[src/rtl/reg_file_mp.sv]
// reg_file_mp: multi-read-port integer register file with a sequential clear
// engine (stack-pointer preset) and a per-register pending scoreboard.
// Optional build macro: REGFILE_BYPASS_EN. When it is defined, reads are
// write-first and return the same-cycle write data. Otherwise reads are
// read-first.
module reg_file_mp #(
    parameter int XLEN   = 32,
    parameter int DEPTH  = 32,
    parameter int NUM_RD = 2,
    parameter int SP_IDX = 2,
    parameter logic [XLEN-1:0] SP_INIT = 'h000003FC,
    localparam int AW    = $clog2(DEPTH)
) (
    input  logic                   clk,
    input  logic                   rst_n,
    input  logic                   wr_en,
    input  logic [AW-1:0]          wr_addr,
    input  logic [XLEN-1:0]        wr_data,
    input  logic [NUM_RD*AW-1:0]   rd_addr,
    output logic [NUM_RD*XLEN-1:0] rd_data,
    output logic [NUM_RD-1:0]      rd_busy,
    input  logic                   pend_set,
    input  logic [AW-1:0]          pend_addr,
    input  logic                   clr_req,
    output logic                   ready
);

    typedef enum logic [1:0] {
        ST_CLEAR = 2'b00,
        ST_RUN   = 2'b01
    } state_t;

    state_t            state_reg, state_next;
    logic [AW-1:0]     idx_reg, idx_next;
    logic [DEPTH-1:0]  pend_reg, pend_next;

    logic              mem_we;
    logic [AW-1:0]     mem_waddr;
    logic [XLEN-1:0]   mem_wdata;
    logic [XLEN-1:0]   mem [DEPTH];

    logic              run;

    assign run   = (state_reg == ST_RUN);
    assign ready = run;

    // State, sweep index and pending bits; async reset restarts the sweep at 1.
    always_ff @(posedge clk or negedge rst_n) begin
        if (!rst_n) begin
            state_reg <= ST_CLEAR;
            idx_reg   <= AW'(1);
            pend_reg  <= '0;
        end else begin
            state_reg <= state_next;
            idx_reg   <= idx_next;
            pend_reg  <= pend_next;
        end
    end

    // Next-state logic and the single array write port (sweep or user write).
    always_comb begin
        state_next = state_reg;
        idx_next   = idx_reg;
        pend_next  = pend_reg;
        mem_we     = 1'b0;
        mem_waddr  = idx_reg;
        mem_wdata  = '0;
        case (state_reg)
            ST_CLEAR: begin
                // Index 0 is never stored; reads of it are forced to zero.
                mem_we    = 1'b1;
                mem_waddr = idx_reg;
                mem_wdata = (idx_reg == AW'(SP_IDX)) ? SP_INIT : '0;
                if (idx_reg == AW'(DEPTH - 1)) begin
                    state_next = ST_RUN;
                    idx_next   = AW'(1);
                end else begin
                    idx_next = idx_reg + AW'(1);
                end
            end
            ST_RUN: begin
                if (clr_req) begin
                    // Re-clear takes priority; same-cycle write/set are dropped.
                    state_next = ST_CLEAR;
                    idx_next   = AW'(1);
                    pend_next  = '0;
                end else begin
                    if (wr_en && (wr_addr != '0)) begin
                        mem_we    = 1'b1;
                        mem_waddr = wr_addr;
                        mem_wdata = wr_data;
                    end
                    if (wr_en) begin
                        pend_next[wr_addr] = 1'b0;
                    end
                    // Applied after the clear so a new producer wins on the same index.
                    if (pend_set && (pend_addr != '0)) begin
                        pend_next[pend_addr] = 1'b1;
                    end
                end
            end
            default: begin
                state_next = ST_CLEAR;
                idx_next   = AW'(1);
                pend_next  = '0;
            end
        endcase
        pend_next[0] = 1'b0;
    end

    // Register array: no reset, written by the sweep or the write port.
    always_ff @(posedge clk) begin
        if (mem_we) begin
            mem[mem_waddr] <= mem_wdata;
        end
    end

    // Combinational read ports; all outputs held at zero while clearing.
    generate
        for (genvar gi = 0; gi < NUM_RD; gi++) begin : g_rd
            logic [AW-1:0]   ra;
            logic [XLEN-1:0] stored;
            assign ra     = rd_addr[gi*AW +: AW];
            assign stored = (ra == '0) ? '0 : mem[ra];
`ifdef REGFILE_BYPASS_EN
            logic hit;
            assign hit = run && wr_en && !clr_req && (wr_addr != '0) && (wr_addr == ra);
            assign rd_data[gi*XLEN +: XLEN] = !run ? '0 : (hit ? wr_data : stored);
            assign rd_busy[gi] = !run ? 1'b0 :
                                 (hit ? (pend_set && (pend_addr == ra)) : pend_reg[ra]);
`else
            assign rd_data[gi*XLEN +: XLEN] = run ? stored : '0;
            assign rd_busy[gi] = run && pend_reg[ra];
`endif
        end
    endgenerate

endmodule

[config.mk]
export PLATFORM = ihp-sg13g2
export DESIGN_NAME = reg_file_mp
export DESIGN_NICKNAME = d
export VERILOG_FILES = /design/src/rtl/reg_file_mp.sv
export SDC_FILE = /design/constraint.sdc
export NUM_CORES = 1
export LEC_CHECK = 0
export BUFFER_PORTS_ARGS = -buffer_cell sg13g2_buf_2
export CAP_MARGIN = 20
export CORE_UTILIZATION = 39
export DETAILED_ROUTE_END_ITERATION = 12
export GPL_ROUTABILITY_DRIVEN = 0
export PLACE_DENSITY = 0.57
export REMOVE_ABC_BUFFERS = 1
export SKIP_CTS_REPAIR_TIMING = 1
export SLEW_MARGIN = 10
export SYNTH_ARGS = -nofsm -noshare
export SYNTH_HDL_FRONTEND = slang
export SYNTH_SLANG_ARGS = --single-unit
[constraint.sdc]
create_clock -name clk -period 2.91 [get_ports clk]
set_clock_uncertainty 0.1 [all_clocks]
set_input_delay 0.4365 -clock clk [delete_from_list [all_inputs] [get_ports clk]]
set_output_delay 0.4365 -clock clk [all_outputs]
set_load 0.01 [all_outputs]
======== After elaboration in Yosys (flattened, before gate mapping) ========
Memory sizes are Yosys's and may differ from the RTL's.
Cells that the tools add are included.
storage, ports and cells
  memories ................................ 1
  bits in writable memories ............... 1024
  register bits ........................... 38
  output and inout bits ................... 67
operators by class
  eq/ne operators ......................... 5
  reductions and logical operators ........ 12
  $lt $le $gt $ge ......................... 6
  add/subtract/negate cells ............... 1
  bitwise gates (word level) .............. 3
  muxes and demuxes ....................... 36
memories
  memory  words  bits a word  read ports  clocked after memory_dff  wr ports  line  RTL
  mem     32     32           2           0                         1         40    logic [XLEN-1:0] mem [DEPTH];
operators by type and width
  operator             count
  $mux 32              11
  $pmux 32 s2          2
  $and 32x32->32       1
  $not 32->32          1
  $or 32x32->32        1
  $mux 5               5
  $lt 5x6->1 const B   4
  $bmux 1 s5           2
  $demux 1 s5          2
  $ge 5x1->1 const B   2
  $logic_not 5->1      2
  $mux 10              1
  $pmux 5 s2           1
  $reduce_bool 5->1    2
  $mux 1               8
  $logic_and 1x1->1    6
  $add 5x1->5 const B  1
  $eq 5x2->1 const B   1
  $eq 5x5->1 const B   1
  $mux 2               2
  $ne 2x2->1 const B   2
  $pmux 2 s2           1
  $eq 2x1->1 const B   1
  $logic_not 2->1      1
  other kinds (2)      2

======== Longest topological paths before layout ========
Gate-level depths: netlist of run 1.
  word-level depth ........................ 13
  depth in mapped cells ................... 12
  depth with buffers taken out ............ 5

======== Worst setup path before layout of run 1 ========
Ideal clock, no wire load.
  path type ............................... input to output
  start ................................... input rd_addr[5]
  end ..................................... output rd_data[54]
  cell stages on the path ................. 7
  slack ................................... 0.868 ns
  data arrival time ....................... 1.506 ns
  cell sequence ........................... buf_2 buf_2 buf_4 buf_2 mux4_1 a221oi_1 a22oi_1
on the way
  word-level cells in the longest chain between the ends .. 3
RTL lines
  item                                                     line  RTL
  start: declaration                                       19    input logic [NUM_RD*AW-1:0] rd_addr,
  $mem_v2 32x32 / $logic_not 5->1 (equally long branches)  --
  $mux 32 (*)                                              124   assign stored = (ra == '0) ? '0 : mem[ra];
  $mux 32 (*)                                              132   assign rd_data[gi*XLEN +: XLEN] = run ? stored : '0;
  end: declaration                                         20    output logic [NUM_RD*XLEN-1:0] rd_data,
Mark *: on every way between the ends. The rest lies on a longest branch, timed or not.

======== Final worst setup path of run 1 ========
  start ................................... input rd_addr[2]
  end ..................................... output rd_data[7]
Same word-level chain as after synthesis.

==> impl_results.rst, run 1 <==
.. list-table::
   :header-rows: 1

   * - Metric
     - Value
   * - Detailed Route WL
     - 265,900 µm
   * - Post-synthesis cell type count
     - 34
   * - Clk root buf
     - buf_16
   * - Final routed wire length divided by cell count
     - 48.61 µm
   * - Clock tree from TritonCTS
     - done
   * - Maximum number of pins on one net before global-route repair
     - 17
   * - Type of the worst setup path
     - input pin to output port
   * - Kind of launch point of the worst setup path
     - input pin
   * - Count leader, synth
     - mux2_1
   * - Overall track demand over capacity in global routing
     - 10.83%
   * - Number of CTS-inserted buffers
     - 182
   * - Total Power
     - 44.49 mW
   * - Non-filler instance count after layout
     - 5,471
   * - Post-synthesis cell count
     - 3,940
   * - RSZ-0062 raised after global routing
     - no
   * - Worst-path maximum fanout
     - 8
   * - Metal4 WL
     - 4627 µm
   * - Number of max-slew violations in the final report
     - 0
   * - Number of max-capacitance violations reported
     - 0
   * - Die outline area
     - 310,600 µm²
   * - Total congestion overflow
     - 0
   * - Maximum clock path buffer count
     - 4
   * - Die outline height
     - 557.3 µm
   * - First-pass iteration count of the detailed router
     - 5
   * - Arrival time of the worst setup path
     - 2.15 ns
   * - Violated checks
     - fanout limit
   * - Dominant cell type by area after synthesis
     - dfrbpq_1
   * - Total number of vias
     - 36,940
   * - Mean instance size in the synthesized netlist
     - 27.00 µm²
   * - Setup slack after layout
     - 0.2221 ns
   * - IR drop worst, VDD
     - 16.38 mV
   * - Maximum achievable frequency
     - 372.0 MHz
   * - Synthesis-stage register bit count
     - 1,061
   * - Relative area change from synthesis to final layout
     - 15.78%
   * - Fillcell total
     - 14,980
   * - Dominant register cell in the synthesized netlist
     - dfrbpq_1
   * - CTS sink cnt
     - 1,061
   * - Initial antenna violation count
     - 1
   * - First-pass GRT wire length
     - 368,600 µm
   * - Area of the placeable core
     - 270,200 µm²
   * - Reg clk slew, reported paths
     - 0.02 ns
   * - Die extent in x
     - 557.3 µm
   * - Total negative slack for setup checks
     - 0 ns
   * - Floorplan row count
     - 137
   * - Leak Pwr
     - 10,000 nW
   * - Share of layout cells above drive strength 1
     - 11.33%
   * - Setup slack on the worst flop-to-flop path
     - 0.39 ns
   * - Detailed-routing wirelength on Metal2
     - 128,300 µm
   * - Final Hold Viols
     - 0
   * - Max-slew headroom at the worst pin
     - 65.88%
   * - Initial Utilization
     - 39.37%
   * - Final period demand of the worst path
     - 2.688 ns
   * - Worst Reg2Reg Path Length in Cells
     - 7
   * - Metal3 routed WL
     - 132,800 µm
   * - Cell count after placement
     - 5,281
   * - Power density normalized to cell area
     - 361.2 nW/µm²
   * - Clock latency on the worst-skew pair
     - 0.43 ns
   * - Number of nets in the finished design
     - 5,522
   * - Path category of the worst min-delay check
     - input pin to asynchronous set/reset pin
   * - Share of the synthesized area in the top cell type
     - 48.86%
   * - IO buf count
     - 123
   * - Post-synthesis sequential area ratio
     - 48.86%
   * - Biggest area contributors in the synthesized netlist
     - dfrbpq_1, mux2_1, mux4_1
   * - Yosys warnings
     - 1
   * - 1st-iter DRT viols
     - 1,924
   * - Slew at the pin with the worst max-slew slack
     - 0.8555 ns
   * - Remaining antenna violation count after routing
     - 0
   * - Total number of tap cells
     - 0
   * - Pre-CTS setup slack
     - -0.01433 ns
   * - Number of flip-flops in the largest register
     - 1,024
   * - Total half-perimeter wirelength after legalization and detailed placement
     - 201,800 µm
   * - Data required time at the worst endpoint
     - 2.37 ns
   * - R2R Path Start
     - state_reg[0]
   * - Vias in the first global route
     - 39,680
   * - Post-placement cell area
     - 114,700 µm²
   * - Reg-to-Reg End
     - mem[12][18]
   * - Number of top-level pins
     - 124
   * - Status
     - complete, but fails checks
   * - H-tree depth reported by CTS
     - 5
   * - Endpoint type of the worst setup path
     - output port
   * - Netlist Area Pre-Place
     - 106,400 µm²
   * - Pins over their fanout limit
     - 1
   * - Vias/cell
     - 6.753
   * - Drt drc
     - 0
   * - Most common library cells after synthesis
     - mux2_1, dfrbpq_1, mux4_1, buf_2, nand2_1
   * - Setup-violating endpoint count in the final report
     - 0
   * - Non-Filler Cell Area, Final
     - 123,200 µm²
   * - Final worst-path cycle share
     - 92.37%
[routing by layer]
layer | track usage, % | share of wire [%] | vias up
Metal4 | 0.1124 | 1.7 | 6
Metal1 | - | - | 18510
Metal5 | 0.02173 | 0.067 | -
Metal3 | 19.65 | 50 | 570
Metal2 | 23.76 | 48 | 17860
[cell usage in the layout, fill, tap and decap left out, drive strengths merged]
cell type and instances:
a21o 15, a21oi 4, a221oi 140, a22oi 66
and2 37, and3 2, antennanp 1, buf 1028
dfrbpq 1061, inv 13, mux2 1138, mux4 516
nand2 175, nand2b 25, nand3 47, nand3b 9
nand4 5, nor2 29, nor2b 50, nor3 28
nor4 4, o21ai 45, or2 3, or3 2
tiehi 1024, xnor2 2, xor2 2
[cells by family after synthesis]
| family | after synthesis | share of synthesized area [%] |
|---|---|---|
| mux | 1654 | 37.89 |
| other cells | 1 | 0.006822 |
| simple gates | 416 | 3.372 |
| flops | 1061 | 48.86 |
| compound gates | 270 | 3.195 |
| xor+xnor | 4 | 0.05458 |
| buf+inv | 534 | 6.626 |
[critical path: stages]
cell and delay (ns):
buf_2 0.15, buf_1 0.37, nand3b_1 0.15, inv_1 0.08, buf_1 0.19, buf_1 0.24
a221oi_1 0.15, a22oi_1 0.23, buf_2 0.15
[how the worst max path moves through the flow]
stage | startpoint | to | cells past startpoint
2_1_floorplan | wr_addr[3] | mem[31][0] | 5
3_3_place_gp | wr_addr[3] | mem[12][22] | 8
3_5_place_dp | wr_addr[3] | mem[12][18] | 8
4_1_cts | state_reg[0] | rd_data[14] | 8
5_1_grt | state_reg[0] | rd_data[35] | 6
6_report | rd_addr[2] | rd_data[7] | 9
[area by class of cell]
cell class	instances	area [µm²]	area share, %
diodes	1	5.443	0.004419
clock buffers	187	8482	6.886
clock inverters	2	12.70	0.01031
inverters	11	65.32	0.05303
multi-input cells	2344	47360	38.44
flip-flops and latches	1061	51980	42.20
tie cells	1024	7432	6.033
repair buffers	841	7849	6.372
[metrics by stage]
stage / hold WS [ns] / utilization (%)
after floorplan: 0.1565 / -
after global placement: 0.1710 / 42.43
after detailed placement: 0.1726 / 42.43
after CTS: 0.01373 / 45.58
after global routing: 0.01600 / 45.59
final: 0.1210 / 45.59
[power by group]
part,internal (mW),switching [mW]
Clock,9.36,4.84
Combinational,3.82,3.22
Sequential,22.3,0.924
Total,35.5,8.98
Power figures use the tool's default switching activity.
==> run 2, diff against run 1 <==
==> constraint.sdc (replaced) <==
create_clock -name clk -period 3.02 [get_ports clk]
set_clock_uncertainty 0.1 [all_clocks]
set_input_delay 0.453 -clock clk [delete_from_list [all_inputs] [get_ports clk]]
set_output_delay 0.453 -clock clk [all_outputs]
set_load 0.01 [all_outputs]
==> impl_results.rst, run 2 (synthesis results as in run 1) <==
.. list-table::
   :header-rows: 1

   * - Metric
     - Value
   * - Status
     - complete, but fails checks
   * - Violated checks
     - fanout limit
   * - CTS sink cnt
     - 1,061 (unchanged)
   * - H-tree depth reported by CTS
     - 5 (unchanged)
   * - CP cell instances
     - buf_2 -> buf_2 -> buf_2 -> buf_2 -> mux4_1 -> mux2_1 -> a221oi_1 -> nor2_1 -> buf_2
   * - First-pass GRT wire length
     - 370,300 µm (+0.45%)
   * - Number of top-level pins
     - 124 (unchanged)
   * - Vias/cell
     - 6.760 (+0.11%)
   * - IO buf count
     - 123 (unchanged)
   * - CP most frequent cell
     - buf_2
   * - Slew at the pin with the worst max-slew slack
     - 0.7762 ns (-0.07929 ns)
   * - Final period demand of the worst path
     - 2.823 ns
   * - Remaining antenna violation count after routing
     - 0 (unchanged)
   * - Relative area change from synthesis to final layout
     - 15.36%
   * - Maximum achievable frequency
     - 354.2 MHz
   * - CP bufs+invs
     - 5 (-1)
   * - Floorplan row count
     - 137 (unchanged)
   * - Leak Pwr
     - 10,040 nW (+0.33%)
   * - Number of CTS-inserted buffers
     - 182 (unchanged)
   * - Setup-violating endpoint count in the final report
     - 0 (unchanged)
   * - Power density normalized to cell area
     - 348.8 nW/µm² (-3.4%)
   * - Maximum clock path buffer count
     - 4 (unchanged)
   * - Number of flip-flops in the largest register
     - 1,024 (unchanged)
   * - Vias in the first global route
     - 39,670 (-0.013%)
   * - Share of layout cells above drive strength 1
     - 11.46% (+0.13 points)
   * - 1st-iter DRT viols
     - 2,022 (+5.1%)
   * - Most used cells in the layout excluding fill and tap cells
     - mux2_1, dfrbpq_1, tiehi, mux4_1, buf_1
   * - Final routed wire length divided by cell count
     - 49.03 µm (+0.86%)
   * - Clk root buf
     - buf_16
   * - Kind of launch point of the worst setup path
     - input pin
   * - Clock tree from TritonCTS
     - done
   * - Total Power
     - 42.81 mW (-3.8%)
   * - Endpoint type of the worst setup path
     - output port
   * - Maximum number of pins on one net before global-route repair
     - 17 (unchanged)
   * - Total number of tap cells
     - 0 (unchanged)
   * - Total number of vias
     - 36,860 (-0.23%)
   * - Max-slew headroom at the worst pin
     - 69.04% (+3.2 points)
   * - Die extent in x
     - 557.3 µm (unchanged)
   * - Reg clk slew, reported paths
     - 0.03 ns (about the same)
   * - IR drop worst, VDD
     - 8.565 mV (-48%)
   * - Initial antenna violation count
     - 4 (+3)
   * - Number of max-slew violations in the final report
     - 0 (unchanged)
   * - Detailed Route WL
     - 267,300 µm (+0.51%)
   * - End-of-flow core utilization
     - 45.42% (-0.17 points)
   * - Number of nets in the finished design
     - 5,498 (-0.43%)
   * - RSZ-0062 raised after global routing
     - no
   * - Pins over their fanout limit
     - 3 (+2)
   * - Final Hold Viols
     - 0 (unchanged)
   * - Overall track demand over capacity in global routing
     - 10.89% (+0.068 points)
   * - Type of the worst setup path
     - input pin to output port
   * - First-pass iteration count of the detailed router
     - 4 (-1)
   * - Most common cell after layout, fill and taps aside
     - mux2_1
   * - Total congestion overflow
     - 0 (unchanged)
   * - Clock latency on the worst-skew pair
     - 0.43 ns (about the same)
   * - Die outline height
     - 557.3 µm (unchanged)
   * - Number of max-capacitance violations reported
     - 0 (unchanged)
   * - Kind of cell with the highest combined delay on the critical path
     - buffers and inverters
   * - Standard cell with the maximum stage delay on the critical path
     - mux4_1
   * - Data required time at the worst endpoint
     - 2.47 ns (+0.10 ns)
   * - Area of the placeable core
     - 270,200 µm² (unchanged)
   * - Drt drc
     - 0 (unchanged)
   * - Critical path's largest stage delay
     - 0.27 ns (-0.10 ns)
   * - Total half-perimeter wirelength after legalization and detailed placement
     - 200,400 µm (-0.71%)
   * - Path category of the worst min-delay check
     - input pin to asynchronous set/reset pin
   * - Die outline area
     - 310,600 µm² (unchanged)
   * - Final worst-path cycle share
     - 93.48%
   * - Hold WS
     - 0.1259 ns (+0.004907 ns)
   * - Total negative slack for setup checks
     - 0 ns (unchanged)
   * - Initial Utilization
     - 39.37% (unchanged)
   * - Worst-path maximum fanout
     - 8 (unchanged)
   * - Arrival time of the worst setup path
     - 2.27 ns (+0.12 ns)
## run 2: stage by stage
stage	cell area, µm²	instances	worst slack, ns
after CTS	122700	5445	-0.1254
after floorplan	106800	4440	0.1413
after detailed placement	114200	5257	0.1350
after global routing	122700	5447	0.03820
final	122700	5452	0.1970
after global placement	114200	5257	0.1401
## run 2: per-layer routing
| layer | routed length (µm) | GRT usage (%) | part of all wire, % |
|---|---|---|---|
| Metal2 | 129700 | 23.98 | 49 |
| Metal3 | 132300 | 19.56 | 49 |
| Metal4 | 5048 | 0.2870 | 1.9 |
| Metal5 | 250 | 0.03476 | 0.094 |
## run 2: area by class of cell
| cell class | count | area (µm²) |
|---|---|---|
| clock buffer | 188 | 8506 |
| inverter | 11 | 63.50 |
| antenna | 7 | 38.10 |
| tie | 1024 | 7432 |
| multi-input combinational | 2344 | 47360 |
| timing repair buffer | 817 | 7350 |
| fill | 14960 | 147500 |
| sequential | 1061 | 51980 |
## run 2: final timing paths
| check | from | end | slack (ns) | cells past startpoint |
|---|---|---|---|---|
| setup reg to reg | state_reg[0] | mem[18][10] | 0.42 | 7 |
| hold / removal | rst_n | pend_reg[27] | 0.13 | 1 |
| hold reg to reg | mem[0][15] | mem[0][15] | 0.18 | 1 |
| min in group clk | mem[0][15] | mem[0][15] | 0.18 | 1 |
| setup / recovery | rd_addr[0] | rd_data[19] | 0.20 | 9 |
| max in group asynchronous | rst_n | pend_reg[10] | 2.16 | 3 |
## run 2: worst reg2reg max path, stage delays in order (launching register included)
cell and delay (ns):
dfrbpq_1 0.27, buf_2 0.17, nor2b_1 0.28, nand4_1 0.22, a22oi_1 0.26, nand2_1 0.70
buf_2 0.32, mux2_1 0.16
## run 2: where the power goes
part           switching, mW  internal, mW  total, mW
clock network           4.64          9.04       13.7
registers              0.906          21.5       22.4
logic                   3.08          3.62       6.71
total                   8.63          34.2       42.8
==> run 3, diff against run 2 <==
--- a/config.mk
+++ b/config.mk
@@ -5,7 +5,7 @@
 export SDC_FILE = /design/constraint.sdc
 export NUM_CORES = 1
 export LEC_CHECK = 0
-export BUFFER_PORTS_ARGS = -buffer_cell sg13g2_buf_2
+export BUFFER_PORTS_ARGS = -buffer_cell sg13g2_buf_1
 export CAP_MARGIN = 20
 export CORE_UTILIZATION = 39
 export DETAILED_ROUTE_END_ITERATION = 12
==> constraint.sdc (replaced) <==
create_clock -name clk -period 3.05 [get_ports clk]
set_clock_uncertainty 0.1 [all_clocks]
set_input_delay 0.4575 -clock clk [delete_from_list [all_inputs] [get_ports clk]]
set_output_delay 0.4575 -clock clk [all_outputs]
set_load 0.01 [all_outputs]
==> impl_results.rst, run 3 (synthesis results as in run 1) <==
.. list-table::
   :header-rows: 1

   * - Metric
     - Value
   * - N_diodes
     - 0 (-7)
   * - Kind of launch point of the worst setup path
     - input pin
   * - Setup slack on the worst flop-to-flop path
     - 0.35 ns (-0.07 ns)
   * - Number of max-capacitance violations reported
     - 0 (unchanged)
   * - Arrival time of the worst setup path
     - 2.33 ns (+0.06 ns)
   * - Number of max-slew violations in the final report
     - 0 (unchanged)
   * - CP most frequent cell
     - buf_1
   * - CP cell instances
     - buf_1 -> or3_1 -> nand3_1 -> inv_1 -> buf_1 -> a221oi_1 -> a22oi_1 -> buf_1
   * - Cell count after placement
     - 5,297 (+0.76%)
   * - Final routed wire length divided by cell count
     - 49.39 µm (+0.75%)
   * - First-pass iteration count of the detailed router
     - 4 (unchanged)
   * - CP bufs+invs
     - 4 (-1)
   * - Min-Delay Endpoint
     - mem[0][15]
   * - Setup-violating endpoint count in the final report
     - 0 (unchanged)
   * - Power density normalized to cell area
     - 345.0 nW/µm² (-1.1%)
   * - Total number of vias
     - 37,210 (+0.96%)
   * - Vias in the first global route
     - 39,610 (-0.16%)
   * - Maximum achievable frequency
     - 345.9 MHz
   * - Total number of tap cells
     - 0 (unchanged)
   * - Maximum number of pins on one net before global-route repair
     - 17 (unchanged)
   * - Pins over their fanout limit
     - 1 (-2)
   * - H-tree depth reported by CTS
     - 5 (unchanged)
   * - CTS sink cnt
     - 1,061 (unchanged)
   * - Share of layout cells above drive strength 1
     - 10.09% (-1.4 points)
   * - Standard cell with the maximum stage delay on the critical path
     - buf_1
   * - Number of nets in the finished design
     - 5,541 (+0.78%)
   * - Type of the worst setup path
     - input pin to output port
   * - Kind of cell with the highest combined delay on the critical path
     - buffers and inverters
   * - Reg clk slew, reported paths
     - 0.02 ns (about the same)
   * - Initial Utilization
     - 39.37% (unchanged)
   * - Die outline area
     - 310,600 µm² (unchanged)
   * - Number of top-level pins
     - 124 (unchanged)
   * - Final Hold Viols
     - 0 (unchanged)
   * - Die extent in x
     - 557.3 µm (unchanged)
   * - Drt drc
     - 0 (unchanged)
   * - Max-slew headroom at the worst pin
     - 72.97% (+3.9 points)
   * - Area of the placeable core
     - 270,200 µm² (unchanged)
   * - End-of-flow core utilization
     - 45.64% (+0.21 points)
   * - Worst Hold Depth
     - 1
   * - Combined flip-flop and latch cell area
     - 51,980 µm² (unchanged)
   * - Clock latency on the worst-skew pair
     - 0.43 ns (about the same)
   * - Maximum clock path buffer count
     - 4 (unchanged)
   * - Most common cell after layout, fill and taps aside
     - mux2_1
   * - Number of CTS-inserted buffers
     - 182 (unchanged)
   * - Floorplan row count
     - 137 (unchanged)
   * - Data required time at the worst endpoint
     - 2.49 ns (+0.02 ns)
   * - Worst-path maximum fanout
     - 8 (unchanged)
   * - Fillcell total
     - 14,960 (-0.033%)
   * - First-pass GRT wire length
     - 373,800 µm (+0.95%)
   * - Most used cells in the layout excluding fill and tap cells
     - mux2_1, dfrbpq_1, tiehi, buf_1, mux4_1
   * - Critical path's largest stage delay
     - 0.37 ns (+0.10 ns)
   * - Vias/cell
     - 6.780 (+0.28%)
   * - Endpoint type of the worst setup path
     - output port
   * - Overall track demand over capacity in global routing
     - 11.02% (+0.12 points)
   * - Clock tree from TritonCTS
     - done
   * - Initial antenna violation count
     - 3 (-1)
   * - 1st-iter DRT viols
     - 2,134 (+5.5%)
   * - Total congestion overflow
     - 0 (unchanged)
   * - Relative area change from synthesis to final layout
     - 15.90%
   * - Total half-perimeter wirelength after legalization and detailed placement
     - 204,000 µm (+1.8%)
   * - Total area of multi-input combinational cells
     - 47,370 µm² (about the same)
   * - Min-delay src
     - mem[0][15]
   * - Non-filler instance count after layout
     - 5,489 (+0.68%)
   * - Worst Reg2Reg Path Length in Cells
     - 7 (unchanged)
   * - Remaining antenna violation count after routing
     - 0 (unchanged)
   * - Detailed Route WL
     - 271,100 µm (+1.4%)
   * - Reg-to-Reg End
     - mem[10][12]
   * - Number of flip-flops in the largest register
     - 1,024 (unchanged)
   * - Slew at the pin with the worst max-slew slack
     - 0.6777 ns (-0.09854 ns)
   * - Die outline height
     - 557.3 µm (unchanged)
   * - R2R Path Start
     - state_reg[0]
   * - Clk root buf
     - buf_16
   * - RSZ-0062 raised after global routing
     - no
   * - IO buf count
     - 123 (unchanged)
   * - Status
     - complete, but fails checks
   * - Leak Pwr
     - 10,000 nW (-0.35%)
   * - Final period demand of the worst path
     - 2.891 ns
   * - Total negative slack for setup checks
     - 0 ns (unchanged)
   * - IR drop worst, VDD
     - 8.196 mV (-4.3%)
   * - Final worst-path cycle share
     - 94.78%
   * - Path category of the worst min-delay check
     - flop to flop
   * - Violated checks
     - fanout limit
## run 3: cell count changes in the layout (fill, tap and decap cells not counted)
cell / previous run / this run
buf_1: 407 / 520
buf_2: 329 / 227
buf_8: 27 / 48
buf_4: 55 / 63
antennanp: 7 / 0
buf_16: 187 / 189
inv_1: 9 / 11
nor2_1: 29 / 27
nor2_2: 0 / 2
and2_1: 36 / 37
and2_2: 1 / 0
## run 3: how the worst max path moves through the flow
stage                           from          end  slack (ns)  cells after the start
after floorplan           wr_addr[3]   mem[31][0]        0.17                      5
after global placement    wr_addr[3]  mem[12][18]       -0.11                      8
after detailed placement  wr_addr[3]  mem[12][18]       -0.05                      8
after CTS                 rd_addr[7]  rd_data[51]      -0.002                      9
after global routing      rd_addr[7]  rd_data[51]        0.03                      9
final                     rd_addr[1]  rd_data[16]        0.16                      8
## run 3: per-stage QoR
step | area [µm²] | hold slack [ns] | worst slack (ns) | power [mW]
2_1_floorplan | 106800 | 0.1565 | 0.1668 | 26.44
6_report | 123300 | 0.1884 | 0.1592 | 42.54
4_1_cts | 123200 | 0.08914 | -0.001888 | 42.53
3_5_place_dp | 114700 | 0.1749 | -0.05054 | 29.10
3_3_place_gp | 114700 | 0.1742 | -0.1148 | 29.06
5_1_grt | 123300 | 0.09427 | 0.03289 | 43.65
## run 3: metal layers
metal / GRT usage (%) / wire length, µm / part of all wire (%) / up-vias
Metal1: - / - / - / 18530
Metal2: 24.54 / 131900 / 49 / 17930
Metal3: 19.71 / 133300 / 49 / 752
Metal4: 0.1415 / 5862 / 2.2 / 2
Metal5: 0.004345 / 42 / 0.015 / -
## run 3: final cells by class
| type | instances | share of cell area (%) |
|---|---|---|
| clock buffer | 187 | 6.879 |
| clock inverter | 2 | 0.01030 |
| inverter | 11 | 0.05003 |
| multi-input combinational | 2344 | 38.42 |
| sequential | 1061 | 42.15 |
| tie | 1024 | 6.027 |
| timing repair buffer | 860 | 6.464 |
## run 3: worst reg2reg max path: stages, from the launching register on
cell	delay (ns)
dfrbpq_1	0.28
buf_1	0.20
nor2b_1	0.23
nand4_1	0.30
a221oi_1	0.55
nand2_2	0.39
buf_1	0.33
mux2_1	0.21
## run 3: report_power, final
part	internal [mW]	switching (mW)
sequential	21.3	0.896
clock	8.93	4.62
combinational	3.64	3.10
